`src/rtl/id_stage_if.sv`:
```
// id_stage_if
//   Bundles the fetch-side, execute-side and writeback-side signals of the
//   decode / operand-fetch stage.
//   Handshake: fetch presents if_ir/if_pc with if_valid; when stall is high
//   in a cycle, fetch must present the same if_ir/if_pc (with if_valid) in
//   the next cycle. flush overrides stall and squashes the stage's slot.
//   master : driven by the surrounding pipeline (fetch, ALU, writeback)
//   slave  : the id_stage itself
//   Signals:
//     if_ir, if_pc, if_valid : instruction from fetch
//     stall                  : combinational hold request to fetch
//     flush                  : taken branch, squash this stage
//     ex_q                   : ALU registered result (instruction two slots back)
//     wb_we, wb_addr, wb_data: register-file write port
//     sr1, sr2, pc, ir       : registered operands / instruction to the ALU
interface id_stage_if;
    logic [15:0] if_ir;
    logic [15:0] if_pc;
    logic        if_valid;
    logic        stall;
    logic        flush;
    logic [15:0] ex_q;
    logic        wb_we;
    logic [2:0]  wb_addr;
    logic [15:0] wb_data;
    logic [15:0] sr1;
    logic [15:0] sr2;
    logic [15:0] pc;
    logic [15:0] ir;

    modport master (
        output if_ir, if_pc, if_valid, flush, ex_q, wb_we, wb_addr, wb_data,
        input  stall, sr1, sr2, pc, ir
    );

    modport slave (
        input  if_ir, if_pc, if_valid, flush, ex_q, wb_we, wb_addr, wb_data,
        output stall, sr1, sr2, pc, ir
    );
endinterface

```
`src/rtl/id_stage.sv`:
```
// id_stage
//   Decode / operand-fetch stage of the 16-bit pipelined CPU. Holds the
//   8x16 register file, latches the instruction from fetch and presents
//   registered sr1/sr2/pc/ir to the execute ALU.
//   Hazards: results of the instruction two slots back arrive on ex_q and
//   are forwarded, as is the writeback port; a dependency on the
//   instruction currently in ir costs exactly one bubble (stall).
//   Ports:
//     CLK  : clock, rising edge
//     RSTN : asynchronous active-low reset
//     bus  : id_stage_if.slave (fetch, flush, ex_q, writeback, ALU outputs)
module id_stage #(
    parameter int          NREG = 8,
    parameter logic [15:0] NOP  = 16'h0000
) (
    input  logic          CLK,
    input  logic          RSTN,
    id_stage_if.slave     bus
);

    localparam int RW = $clog2(NREG);

    // ADDi, ADD/CMP/MLT and LI write rd.
    function automatic logic writes_rd(input logic [15:0] x);
        logic r;
        r = 1'b0;
        case (x[15:14])
            2'b11:   r = 1'b1;
            2'b00:   r = (x[4:0] == 5'b00010) || (x[4:0] == 5'b00100) ||
                         (x[4:0] == 5'b00101);
            2'b01:   r = (x[10:8] == 3'b000);
            default: r = 1'b0;
        endcase
        return r;
    endfunction

    // Branches carry their condition in bits 13:11: 010 = BZ, 001 = BNZ.
    function automatic logic uses_rs1(input logic [15:0] x);
        logic r;
        r = 1'b0;
        case (x[15:14])
            2'b11:   r = 1'b1;
            2'b00:   r = (x[4:0] == 5'b00010) || (x[4:0] == 5'b00100) ||
                         (x[4:0] == 5'b00101);
            2'b10:   r = (x[13:11] == 3'b010) || (x[13:11] == 3'b001);
            default: r = 1'b0;
        endcase
        return r;
    endfunction

    function automatic logic uses_rs2(input logic [15:0] x);
        return (x[15:14] == 2'b00) &&
               ((x[4:0] == 5'b00010) || (x[4:0] == 5'b00100) ||
                (x[4:0] == 5'b00101));
    endfunction

    logic [15:0]   rf [NREG];
    logic [15:0]   ir_q;
    logic [15:0]   ir_d;
    logic [15:0]   sr1_q;
    logic [15:0]   sr2_q;
    logic [15:0]   pc_q;

    logic [RW-1:0] rs1_f;
    logic [RW-1:0] rs2_f;
    logic [RW-1:0] rd_ir;
    logic [RW-1:0] rd_ird;
    logic          hazard;
    logic          issue;
    logic [15:0]   op1;
    logic [15:0]   op2;

    assign rs1_f  = bus.if_ir[10:8];
    assign rs2_f  = bus.if_ir[7:5];
    assign rd_ir  = ir_q[13:11];
    assign rd_ird = ir_d[13:11];

    // The instruction in ir produces its result one cycle too late for the
    // instruction behind it, so that pairing needs a bubble. A flush wins.
    assign hazard = bus.if_valid && !bus.flush && writes_rd(ir_q) &&
                    ((rd_ir == rs1_f && uses_rs1(bus.if_ir)) ||
                     (rd_ir == rs2_f && uses_rs2(bus.if_ir)));

    assign bus.stall = RSTN && hazard;
    assign issue     = bus.if_valid && !hazard && !bus.flush;

    // Later assignments override earlier ones: register file, then the
    // writeback port, then ex_q as the newest value.
    always_comb begin
        op1 = rf[rs1_f];
        if (bus.wb_we && bus.wb_addr == rs1_f) op1 = bus.wb_data;
        if (writes_rd(ir_d) && rd_ird == rs1_f) op1 = bus.ex_q;

        op2 = rf[rs2_f];
        if (bus.wb_we && bus.wb_addr == rs2_f) op2 = bus.wb_data;
        if (writes_rd(ir_d) && rd_ird == rs2_f) op2 = bus.ex_q;
    end

    always_ff @(posedge CLK or negedge RSTN) begin
        if (!RSTN) begin
            ir_q  <= '0;
            ir_d  <= '0;
            sr1_q <= '0;
            sr2_q <= '0;
            pc_q  <= '0;
            for (int i = 0; i < NREG; i++) rf[i] <= '0;
        end else begin
            ir_d <= ir_q;
            if (bus.wb_we) rf[bus.wb_addr] <= bus.wb_data;
            if (issue) begin
                ir_q  <= bus.if_ir;
                pc_q  <= bus.if_pc;
                sr1_q <= op1;
                sr2_q <= op2;
            end else begin
                ir_q  <= NOP;
                pc_q  <= '0;
                sr1_q <= '0;
                sr2_q <= '0;
            end
        end
    end

    assign bus.ir  = ir_q;
    assign bus.pc  = pc_q;
    assign bus.sr1 = sr1_q;
    assign bus.sr2 = sr2_q;

endmodule

```
`src/flat_wrapper.sv`:
```
// flat-port wrapper written by rule: the top's interface ports become plain ports
module id_stage_flat 
#(
    parameter int          NREG = 8,
    parameter logic [15:0] NOP  = 16'h0000
)
  (CLK, RSTN, bus_if_ir, bus_if_pc, bus_if_valid, bus_flush, bus_ex_q, bus_wb_we, bus_wb_addr, bus_wb_data, bus_stall, bus_sr1, bus_sr2, bus_pc, bus_ir);
  id_stage_if bus_i ();
  input  logic CLK;
  input  logic RSTN;
  input wire logic [$bits(bus_i.if_ir)-1:0] bus_if_ir;
  input wire logic [$bits(bus_i.if_pc)-1:0] bus_if_pc;
  input wire logic [$bits(bus_i.if_valid)-1:0] bus_if_valid;
  input wire logic [$bits(bus_i.flush)-1:0] bus_flush;
  input wire logic [$bits(bus_i.ex_q)-1:0] bus_ex_q;
  input wire logic [$bits(bus_i.wb_we)-1:0] bus_wb_we;
  input wire logic [$bits(bus_i.wb_addr)-1:0] bus_wb_addr;
  input wire logic [$bits(bus_i.wb_data)-1:0] bus_wb_data;
  output wire logic [$bits(bus_i.stall)-1:0] bus_stall;
  output wire logic [$bits(bus_i.sr1)-1:0] bus_sr1;
  output wire logic [$bits(bus_i.sr2)-1:0] bus_sr2;
  output wire logic [$bits(bus_i.pc)-1:0] bus_pc;
  output wire logic [$bits(bus_i.ir)-1:0] bus_ir;
  assign bus_i.if_ir = bus_if_ir;
  assign bus_i.if_pc = bus_if_pc;
  assign bus_i.if_valid = bus_if_valid;
  assign bus_i.flush = bus_flush;
  assign bus_i.ex_q = bus_ex_q;
  assign bus_i.wb_we = bus_wb_we;
  assign bus_i.wb_addr = bus_wb_addr;
  assign bus_i.wb_data = bus_wb_data;
  assign bus_stall = bus_i.stall;
  assign bus_sr1 = bus_i.sr1;
  assign bus_sr2 = bus_i.sr2;
  assign bus_pc = bus_i.pc;
  assign bus_ir = bus_i.ir;
  id_stage #(.NREG(NREG), .NOP(NOP)) u_core (.CLK(CLK), .RSTN(RSTN), .bus(bus_i));
endmodule
```
`config.mk`:
```
export PLATFORM = asap7
export DESIGN_NAME = id_stage_flat
export DESIGN_NICKNAME = d
export VERILOG_FILES = /design/src/rtl/id_stage_if.sv /design/src/rtl/id_stage.sv /design/src/flat_wrapper.sv
export SDC_FILE = /design/constraint.sdc
export NUM_CORES = 1
export LEC_CHECK = 0
export BUFFER_PORTS_ARGS = -buffer_cell BUFx2_ASAP7_75t_R
export CAP_MARGIN = 20
export CORE_MARGIN = 0.75
export CORE_UTILIZATION = 40
export CORNER = TC
export CTS_BUF_LIST = BUFx4_ASAP7_75t_R BUFx8_ASAP7_75t_R
export DETAILED_ROUTE_END_ITERATION = 8
export PLACE_DENSITY_LB_ADDON = 0.12
export SKIP_CTS_REPAIR_TIMING = 1
export SYNTH_ARGS = -nofsm -noshare
export SYNTH_HDL_FRONTEND = slang
export SYNTH_SLANG_ARGS = --single-unit
```
`constraint.sdc`:
```
# times in ps, capacitances in fF
create_clock -name CLK -period 950 [get_ports CLK]
set_input_delay 0 -clock CLK [delete_from_list [all_inputs] [get_ports CLK]]
set_output_delay 0 -clock CLK [all_outputs]
set_load 0.5 [all_outputs]
```
# Yosys cells after proc, flatten, opt, wreduce, memory -nomap -nowiden

Index checks and enable logic that the tools add are counted.

Reductions and logical operators: 29
Multiplexer cells: 20
Magnitude comparators: 4
Eq/ne operators: 23
Bitwise operators: 3

Operator list:

| cell                                                                  | count |
|---|---|
| 16-bit two-way mux                                                    | 13 |
| 128-bit bitwise mux                                                   | 1 |
| 16-bit binary-select mux with 3-bit select                            | 2 |
| 16-bit demux with 3-bit select                                        | 1 |
| 5-bit by 3-bit equality test with 1-bit output, second input constant | 6 |
| 3-bit equality test                                                   | 6 |
| 5-bit by 2-bit equality test with 1-bit output, second input constant | 3 |
| 1-bit logical AND                                                     | 14 |
| 4-bit greater-or-equal comparator, second input constant              | 3 |
| 3-bit inverter with 4-bit output                                      | 3 |
| 1-bit one-hot mux with 3 select lines                                 | 3 |
| 2-bit equality test, second input constant                            | 4 |
| 1-bit logical OR                                                      | 8 |
| 2-bit logical NOT                                                     | 3 |
| 3-bit logical NOT                                                     | 2 |
| 2-bit by 1-bit equality test with 1-bit output, second input constant | 2 |
| 4-bit by 1-bit < comparator with 1-bit output, second input constant  | 1 |
| 3-bit by 1-bit equality test with 1-bit output, second input constant | 1 |
| 3-bit by 2-bit equality test with 1-bit output, second input constant | 1 |
| 1-bit logical NOT                                                     | 2 |

Output and inout bits: 65
Register bits: 208
Word-level logic and storage cells: 92

# Logic depth before layout (Yosys ltp)

Gate-level depths: netlist (run 1).

Word-level depth: 11
Gate-level depth with buffers: 9
Depth with buffers taken out: 6

# Worst setup path before layout (run 1)

OpenSTA, ideal clock, no wires.

Path type: flip-flop to flip-flop
From: reg u_core.ir_q[12], in the netlist u_core.bus.ir[12]
To: reg u_core.sr2_q[10], in the netlist u_core.bus.sr2[10]
Clock period less this slack: 310.5 ps
Stages on the path, launching flop included: 9
Buffers on the path: 2
Setup slack: 639.5 ps
Arrival: 302.0 ps
Data required time: 941.5 ps
Path through: DFFASRHQNx1 XNOR2x1 OR3x1 OR3x1 AO221x1 OA211x2 BUFx6f BUFx4f OA211x2

Word-level cells in the longest chain between the ends: 8
Elaborated cells between the ends (all ways): 10
Those cells by class: eq/ne (2); mux (1); reduce/logical (7)

Ends and longest elaborated chain:

| item                                          | line                           | text |
|---|---|---|
| from (decl)                                   | id_stage.sv:58                 | `logic [15:0] ir_q;` |
| from (signal assigned)                        | id_stage.sv:111                | `ir_q <= bus.if_ir;` |
| 3-bit equality test, on equally long branches | id_stage.sv:81, id_stage.sv:82 |  |
| 1-bit logical AND, on equally long branches   | id_stage.sv:81, id_stage.sv:82 |  |
| 1-bit logical OR (*)                          | id_stage.sv:81                 | `((rd_ir == rs1_f && uses_rs1(bus.if_ir)) \|\|` |
| 1-bit logical AND (*)                         | id_stage.sv:80                 | `assign hazard = bus.if_valid && !bus.flush && writes_rd(ir_q) &&` |
| 1-bit logical NOT (*)                         | id_stage.sv:85                 | `assign issue = bus.if_valid && !hazard && !bus.flush;` |
| 1-bit logical AND (*) (2 in series)           | id_stage.sv:85                 |  |
| 16-bit two-way mux (*)                        | id_stage.sv:110                | `if (issue) begin` |
| to (signal assigned)                          | id_stage.sv:114                | `sr2_q <= op2;` |
| to (decl)                                     | id_stage.sv:61                 | `logic [15:0] sr2_q;` |

Every way passes the cells marked *; elsewhere a longest branch is shown, timed or not.
A chain may end at the register's enable or synchronous reset.

# Worst setup path after layout (run 1)

From: reg u_core.ir_q[12], in the netlist u_core.bus.ir[12]
To: reg u_core.sr2_q[6], in the netlist u_core.bus.sr2[6]

The elaborated chain is that of the path after synthesis.

==> run metrics, run 1 <==
GRT Total Usage=10.7%; Core Footprint=405 µm²; placed cells=1612; critical path's slowest cell=OA211x2; Ys Warns=1; skew final=8.29 ps; Layout Cells excl Fill=1995; Syn-to-layout area delta=30.1%; dpl cell area=182 µm²; Fmax=2.31 GHz; Die Y=21.8 µm; Routed Antenna Nets=0; slowest stage delay, CP=103 ps; vias in the first global route=10500; simple-gate share of the synthesized area=21.7%; Worst-path clk slew=15 ps; clock insertion delay at the later pin of the skew report=102 ps; Top Family by Delay on Critical Path=compound AO/OA/AOI/OAI gates; Routed WL=4560 µm; Post-Syn Instances=1198; clock tree buffer depth=3; Crit. path cell count=7; commonest cells after routing, fill and taps aside=BUFx2, DFFASRHQNx1, TIEHIx1, NAND2x1, OA211x2; largest family of logic cells by synthesized area=simple AND/OR/NAND/NOR gates; WHS=-29.3 ps; H-tree Lvls=1; final worst-path cycle share=45.6%; Cell variety after synth=25; commonest non-fill, non-tap cell in the layout=BUFx2; Port Buf Inserts=136; WL/cell=2.29 µm; Remaining Overflow, GRT=0; drt drc=0; post-synthesis compound-gate area fraction=20.7%; maximum VDD drop=979 µV; first-pass GRT wire length=6310 µm; Initial Utilization=40.7%; Antenna Cells=0; CTS tree=done; TritonCTS Buffers=27; global placement routability congestion=0.574; Tightest Pin Transition=294 ps; 1st-iter DRT viols=411; die area=474 µm²; CP required=1043 ps; fin nets=1900; Hold Vio Cnt, Final=18; adder-cell share of the synthesized area=0%; largest net degree at the start of global routing=131; num rows=74; crit path buf inv count=1; Pwr Density=3330 nW/µm²; number of synthesized register bits=205; sequential area share after synthesis=47.2%; Tmin final=433 ps; design area=214 µm²; synthesized area=165 µm²; final core utilization=52.9%; post-synthesis xor/xnor area fraction=1.88%; Hold Path Depth=5; Max Cap Viol=0; failing checks=hold timing; crit path capture type=register; Hold WC Path Type=primary input to register; root buffer cell=BUFx4; Die X=21.8 µm; LEAKAGE=151 nW; clock sink count=205; post-DP HPWL=2670 µm; routed vias/inst=6.88; Setup Total Neg Slack=0 ps; share of layout cells above drive strength 1=42.9%; crit path kind=register to register; first-pass iteration count of the detailed router=4; CP max FO=64; CP Cell Sequence=XNOR2x1, OR3x1, OR3x1, AO221x1, OA211x2, OA211x2, BUFx2; crit path DAT=525 ps; crit path launch type=register; Avg Inst Size Synth=0.137 µm²; status=finished with violations; Setup-failing EPs final=0; unrepaired setup endpoints after global routing=false; max-slew violation count=0; IO Pins=137; reg2reg path depth=7; Slew HR=8.10%; Vias=13700
[logic make-up after synthesis]
family,after synthesis
DFF,205
xor gates and xnor gates,19
buffers and inverters,248
and+or+nand+nor,395
AOI/OAI and AO/OA,330
other,1
[worst reg2reg max path, stage by stage, from the launching register on]
cell and delay, ps:
DFFASRHQNx1 73, XNOR2x1 29, OR3x1 33, OR3x1 29, AO221x1 35, OA211x2 103, OA211x2 101, BUFx2 22
[layer usage]
layer  global-route usage, %  vias to the layer above  part of all wire (%)  routed length, µm
M1                         -                     5039                     -                  -
M2                      28.2                     7659                    40               1850
M3                      19.6                      918                    47               2120
M4                      2.24                      115                    10                479
M5                      2.50                        0                   2.5                114
M6                         0                        0                     0                  0
M7                         0                        -                     0                  0
[report_power, final]
part	total (mW)	leakage (nW)	internal (mW)	switching, mW
Sequential	0.279	34.0	0.247	0.0322
Clock	0.238	9.84	0.142	0.0967
Combinational	0.195	107	0.106	0.0893
[synth_stat cells (all sizes together)]
master	number	area (µm²)
AO221	1	0.146
BUF	87	6.84
AND3	10	0.875
TIEHI	1	0.0437
OA211	163	19.0
OR2	2	0.175
DFFASRHQN	205	77.7
OR4	1	0.102
OR5	32	3.73
XNOR2	13	2.13
NOR2	96	8.40
INV	161	7.04
AO21	137	12.0
AND4	6	0.612
NAND2	187	16.4
XOR2	6	0.962
AND2	51	4.46
OR3	9	0.787
OAI21	1	0.117
NOR3	1	0.160
OA21	28	2.86
[state kept, by name, summed over array words and instances (netlist names)]
| name | cells |
|---|---|
| u_core.bus.ir | 16 |
| u_core.bus.sr2 | 16 |
| u_core.bus.pc | 16 |
| u_core.rf | 128 |
| u_core.ir_d | 13 |
| u_core.bus.sr1 | 16 |
[area by class of cell]
| type | count | area, µm² |
|---|---|---|
| clock buffers | 42 | 6.98 |
| clock inverters | 6 | 0.408 |
| fillers | 2253 | 191 |
| inverters | 161 | 7.04 |
| multi-input cells | 744 | 72.9 |
| flip-flops and latches | 205 | 77.7 |
| well taps | 148 | 4.32 |
| tie cells | 205 | 8.97 |
| repair buffers | 484 | 35.7 |
[final timing paths]
| path | start | end | slack, ps |
|---|---|---|---|
| worst max-delay path | u_core.bus.ir[12] | u_core.bus.sr2[6] | 517 |
| worst min register to register | u_core.bus.ir[10] | u_core.ir_d[10] | 53 |
| max in group asynchronous | RSTN | u_core.rf[122] | 875 |
| worst min-delay path | bus_if_pc[8] | u_core.bus.pc[8] | -29 |
| min in group asynchronous | RSTN | u_core.bus.sr1[2] | 5 |
| worst max register to register | u_core.bus.ir[12] | u_core.bus.sr2[6] | 517 |
[through the flow]
stage | power (mW) | setup WS, ps
after floorplan | 0.414 | 639
after global placement | 0.448 | 548
after detailed placement | 0.449 | 546
after CTS | 0.686 | 540
after global routing | 0.737 | 503
final | 0.712 | 517
Note: power is estimated with default switching activity, not from simulation.
==> run 2, diff against run 1 <==
==> constraint.sdc (replaced) <==
# times in ps, capacitances in fF
create_clock -name CLK -period 410 [get_ports CLK]
set_input_delay 0 -clock CLK [delete_from_list [all_inputs] [get_ports CLK]]
set_output_delay 0 -clock CLK [all_outputs]
set_load 0.5 [all_outputs]
==> run metrics, run 2 (same netlist as run 1, synthesis figures left out) <==
status=finished with violations (unchanged); failing checks=hold timing (unchanged); TritonCTS Buffers=26 (was 27); clock sink count=205 (unchanged); Slew HR=15.8% (was 8.10%); LEAKAGE=151 nW (about the same); Setup Total Neg Slack=0 ps (unchanged); Fmax=2.61 GHz (was 2.31 GHz); reg2reg path depth=7 (unchanged); crit path launch type=register (unchanged); maximum VDD drop=2580 µV (was 979 µV); post-DP HPWL=2610 µm (was 2670 µm); routed wl M4=372 µm (was 479 µm); Hold Vio Cnt, Final=18 (unchanged); Remaining Overflow, GRT=0 (unchanged); Hold Path Sink=u_core.bus.ir[1] (was u_core.bus.pc[8]); Hold Path Origin=bus_if_ir[1] (was bus_if_pc[8]); drt drc=0 (unchanged); final worst-path cycle share=93.3% (was 45.6%); crit path kind=register to register (unchanged); total chip power=1.63 mW (was 0.712 mW); commonest non-fill, non-tap cell in the layout=BUFx2 (unchanged); crit path capture type=register (unchanged); Vias=13500 (was 13700); max-slew violation count=0 (unchanged); Tightest Pin Transition=270 ps (was 294 ps); final core utilization=53.0% (was 52.9%); Die Y=21.8 µm (unchanged); max FFs per register=128 (unchanged); critical path's slowest cell=DFFASRHQNx1 (was OA211x2); clock tree buffer depth=3 (unchanged); Initial Utilization=40.7% (unchanged); DR WL M3=2090 µm (was 2120 µm); WHS=-41.6 ps (was -29.3 ps); flop-to-flop setup slack=28 ps (was 517 ps); share of layout cells above drive strength 1=43.1% (was 42.9%); FILL cells=2168 (was 2253); Syn-to-layout area delta=30.5% (was 30.1%); 1st-iter DRT viols=298 (was 411); die area=474 µm² (unchanged); CP Cell Sequence=XNOR2x1, OR3x1, OR3x1, AO221x1, OA211x2, OA211x2, BUFx2 (unchanged); Port Buf Inserts=136 (unchanged); Setup-failing EPs final=0 (unchanged); num rows=74 (unchanged); largest net degree at the start of global routing=89 (was 131); routed vias/inst=6.74 (was 6.88); largest register by flop count=u_core.rf (unchanged); first-pass GRT wire length=6090 µm (was 6310 µm); crit path DAT=473 ps (was 525 ps); Hold WC Path Type=primary input to register (unchanged); CTS tree=done (unchanged); Pwr Density=7600 nW/µm² (was 3330 nW/µm²); DR top layer=M5 (unchanged); GRT Total Usage=10.1% (was 10.7%); Core Footprint=405 µm² (unchanged); Routed Antenna Nets=0 (unchanged); root buffer cell=BUFx4 (unchanged); skew final=6.71 ps (was 8.29 ps); WL/cell=2.15 µm (was 2.29 µm); H-tree Lvls=1 (unchanged); vias in the first global route=10700 (was 10500); Worst-path clk slew=16 ps (was 15 ps); reg-to-reg startpoint=u_core.bus.ir[12] (unchanged); first-pass iteration count of the detailed router=4 (unchanged); unrepaired setup endpoints after global routing=false (unchanged); Hold Path Depth=4 (was 5); clock insertion delay at the later pin of the skew report=100 ps (was 102 ps); global placement routability congestion=0.560 (was 0.574); IO Pins=137 (unchanged); Die X=21.8 µm (unchanged); slowest stage delay, CP=73 ps (was 103 ps); RR Endpoint=u_core.bus.sr1[9] (was u_core.bus.sr2[6]); Antenna Cells=0 (unchanged); commonest cells after routing, fill and taps aside=BUFx2, DFFASRHQNx1, TIEHIx1, NAND2x1, OA211x2 (unchanged); fin nets=1905 (was 1900); register area=77.7 µm² (unchanged); Max Cap Viol=0 (unchanged); WL M2=1740 µm (was 1850 µm); Routed WL=4300 µm (was 4560 µm); CP max FO=39 (was 64); Tmin final=382 ps (was 433 ps); area occupied by multi-input gates=72.9 µm² (unchanged); CP required=501 ps (was 1043 ps)
[run 2: changes by cell type in the layout (fill, tap and decap cells not counted), sizes merged]
cell / delta
INV: +1
BUF: +5
[run 2: where the power goes]
group	switching, mW	total [mW]	internal, mW
registers	0.0738	0.645	0.571
logic	0.208	0.455	0.247
clock network	0.222	0.531	0.309
[run 2: layout make-up]
| cell class | instances | area share (%) |
|---|---|---|
| Sequential cell | 205 | 36.2 |
| Multi-Input combinational cell | 744 | 34.0 |
| Timing Repair Buffer | 490 | 17.1 |
| Tie cell | 205 | 4.18 |
| Inverter | 161 | 3.28 |
| Clock buffer | 41 | 3.07 |
| Tap cell | 148 | 2.01 |
| Clock inverter | 7 | 0.217 |
[run 2: critical path, delay by kind of cell, from the launching register on]
kind	cells	cell delay (ps)
buffers and inverters	1	20
DFF	1	73
AOI/OAI and AO/OA	3	171
and+or+nand+nor	2	63
xor gates and xnor gates	1	29
[run 2: worst max-delay path by stage]
stage | start | end | slack, ps
after global placement | u_core.bus.ir[12] | u_core.bus.ir[6] | 49
after CTS | u_core.bus.ir[12] | u_core.bus.pc[6] | 43
after floorplan | u_core.bus.ir[12] | u_core.bus.sr2[10] | 99
after detailed placement | u_core.bus.ir[12] | u_core.bus.pc[6] | 46
after global routing | u_core.bus.ir[12] | u_core.bus.sr1[9] | 18
final | u_core.bus.ir[12] | u_core.bus.sr1[9] | 28
[run 2: layer usage]
metal | track usage, % | vias up
M1 | - | 5049
M2 | 25.0 | 7587
M3 | 20.1 | 740
M4 | 2.33 | 110
M5 | 2.24 | 0
M6 | 0 | 0
M7 | 0 | -
[run 2: through the flow]
step / worst slack, ps / instance area [µm²] / instances
after floorplan: 99.5 / 173 / 1402
after global placement: 48.7 / 183 / 1618
after detailed placement: 46.3 / 183 / 1618
after CTS: 43.2 / 190 / 1666
after global routing: 18.2 / 215 / 2001
final: 27.5 / 215 / 2001
==> run 3, diff against run 2 <==
--- a/config.mk
+++ b/config.mk
@@ -12,7 +12,7 @@
 export CORNER = TC
 export CTS_BUF_LIST = BUFx4_ASAP7_75t_R BUFx8_ASAP7_75t_R
 export DETAILED_ROUTE_END_ITERATION = 8
-export PLACE_DENSITY_LB_ADDON = 0.12
+export PLACE_DENSITY_LB_ADDON = 0.25
 export SKIP_CTS_REPAIR_TIMING = 1
 export SYNTH_ARGS = -nofsm -noshare
 export SYNTH_HDL_FRONTEND = slang
==> run metrics, run 3 (same netlist as run 1, synthesis figures left out) <==
reg2reg path depth=8 (was 7); dpl cell area=183 µm² (about the same); max FFs per register=128 (unchanged); num rows=74 (unchanged); Clk pwr share=31.9% (was 32.5%); crit path DAT=461 ps (was 473 ps); CTS tree=done (unchanged); CP max FO=37 (was 39); Core Footprint=405 µm² (unchanged); first-pass GRT wire length=5760 µm (was 6090 µm); first-pass iteration count of the detailed router=3 (was 4); Fmax=2.70 GHz (was 2.61 GHz); Initial Utilization=40.7% (unchanged); Vias=13400 (was 13500); Reg power frac=40.1% (was 39.6%); WHS=-29.2 ps (was -41.6 ps); net switching power=0.492 mW (was 0.504 mW); TritonCTS Buffers=25 (was 26); 1st-iter DRT viols=314 (was 298); Antenna Cells=0 (unchanged); maximum VDD drop=2150 µV (was 2580 µV); Routed Antenna Nets=0 (unchanged); post-DP HPWL=2520 µm (was 2610 µm); largest net degree at the start of global routing=96 (was 89); design area=214 µm² (was 215 µm²); Die X=21.8 µm (unchanged); crit path launch type=register (unchanged); Slew HR=20.1% (was 15.8%); routed wl M4=447 µm (was 372 µm); Cell Int Power=1.12 mW (was 1.13 mW); drt drc=0 (unchanged); crit path capture type=register (unchanged); status=finished with violations (unchanged); Hold Path Sink=u_core.bus.pc[15] (was u_core.bus.ir[1]); share of layout cells above drive strength 1=42.9% (was 43.1%); RR Endpoint=u_core.bus.sr1[6] (was u_core.bus.sr1[9]); Port Buf Inserts=136 (unchanged); routed vias/inst=6.69 (was 6.74); IO Pins=137 (unchanged); LEAKAGE=151 nW (about the same); clock insertion delay at the later pin of the skew report=101 ps (was 100 ps); max-slew violation count=0 (unchanged); Worst-path clk slew=16 ps (about the same); failing checks=hold timing (unchanged); fin nets=1902 (was 1905); H-tree Lvls=1 (unchanged); GRT Total Usage=9.40% (was 10.1%); WL M2=1550 µm (was 1740 µm); Tightest Pin Transition=256 ps (was 270 ps); root buffer cell=BUFx4 (unchanged); Tmin final=371 ps (was 382 ps); die area=474 µm² (unchanged); Hold WC Path Type=primary input to register (unchanged); clock tree buffer depth=3 (unchanged); sw frac=30.6% (was 30.9%); Remaining Overflow, GRT=0 (unchanged); Hold Path Origin=bus_if_pc[15] (was bus_if_ir[1]); Max Cap Viol=0 (unchanged); largest register by flop count=u_core.rf (unchanged); commonest non-fill, non-tap cell in the layout=BUFx2 (unchanged); DR WL M3=1940 µm (was 2090 µm); Pwr Density=7520 nW/µm² (was 7600 nW/µm²); Setup Total Neg Slack=0 ps (unchanged); Setup-failing EPs final=0 (unchanged); reg-to-reg startpoint=u_core.bus.ir[12] (unchanged); skew final=8.62 ps (was 6.71 ps); Die Y=21.8 µm (unchanged); Hold Path Depth=5 (was 4); clock sink count=205 (unchanged); CP required=500 ps (was 501 ps); unrepaired setup endpoints after global routing=false (unchanged); Syn-to-layout area delta=30.1% (was 30.5%); WL/cell=2.03 µm (was 2.15 µm); Routed WL=4050 µm (was 4300 µm); global placement routability congestion=0.545 (was 0.560); flop-to-flop setup slack=39 ps (was 28 ps); final core utilization=52.9% (was 53.0%); Gate power share=28.0% (was 27.9%); final worst-path cycle share=90.4% (was 93.3%); Hold Vio Cnt, Final=21 (was 18); crit path kind=register to register (unchanged); vias in the first global route=10600 (was 10700); commonest cells after routing, fill and taps aside=BUFx2, DFFASRHQNx1, TIEHIx1, NAND2x1, OA211x2 (unchanged)
-- run 3: metrics by stage --
step / setup WS, ps / power [mW] / hold WS, ps / cells
after floorplan: 99.5 / 0.959 / -21.2 / 1402
final: 39.3 / 1.61 / -29.2 / 1996
after detailed placement: 71.6 / 1.04 / 18.3 / 1617
after global placement: 73.0 / 1.03 / 15.6 / 1617
after global routing: 29.7 / 1.66 / -34.8 / 1996
after CTS: 61.6 / 1.55 / -93.1 / 1662
-- run 3: area by class of cell --
| type | instances | area (µm²) |
|---|---|---|
| Inverter | 161 | 7.04 |
| Tie cell | 205 | 8.97 |
| Multi-Input combinational cell | 744 | 72.9 |
| Timing Repair Buffer | 488 | 36.4 |
| Tap cell | 148 | 4.32 |
| Sequential cell | 205 | 77.7 |
| Fill cell | 2115 | 191 |
| Clock buffer | 40 | 6.42 |
| Clock inverter | 5 | 0.306 |
-- run 3: how the worst max path moves through the flow --
stage                      start                 end  slack (ps)
3_5_place_dp   u_core.bus.ir[13]  u_core.bus.sr1[11]          72
2_1_floorplan  u_core.bus.ir[12]  u_core.bus.sr2[10]          99
4_1_cts        u_core.bus.ir[13]   u_core.bus.sr1[6]          62
6_report       u_core.bus.ir[12]   u_core.bus.sr1[6]          39
3_3_place_gp   u_core.bus.ir[13]  u_core.bus.sr1[11]          73
5_1_grt        u_core.bus.ir[13]   u_core.bus.sr1[7]          30
-- run 3: worst max-delay path: stages (launching register included) --
cell         delay, ps
DFFASRHQNx1         72
XNOR2x1             28
OR3x1               32
OR3x1               29
AO221x1             35
OA211x2             37
BUFx3               35
OA211x2             57
BUFx2               20
-- run 3: power groups by stage --
stage	Clock, mW	Combinational [mW]	Sequential, mW
2_1_floorplan	0	0.311	0.647
3_3_place_gp	0	0.378	0.653
3_5_place_dp	0	0.383	0.654
4_1_cts	0.517	0.384	0.645
5_1_grt	0.538	0.474	0.650
6_report	0.512	0.451	0.645
-- run 3: metal layers --
| layer | global-route usage [%] | vias up | share of wire (%) |
|---|---|---|---|
| M1 | - | 5042 | - |
| M2 | 23.1 | 7423 | 38 |
| M3 | 17.8 | 781 | 48 |
| M4 | 2.71 | 114 | 11 |
| M5 | 2.67 | 0 | 2.7 |
| M6 | 0 | 0 | 0 |
| M7 | 0 | - | 0 |
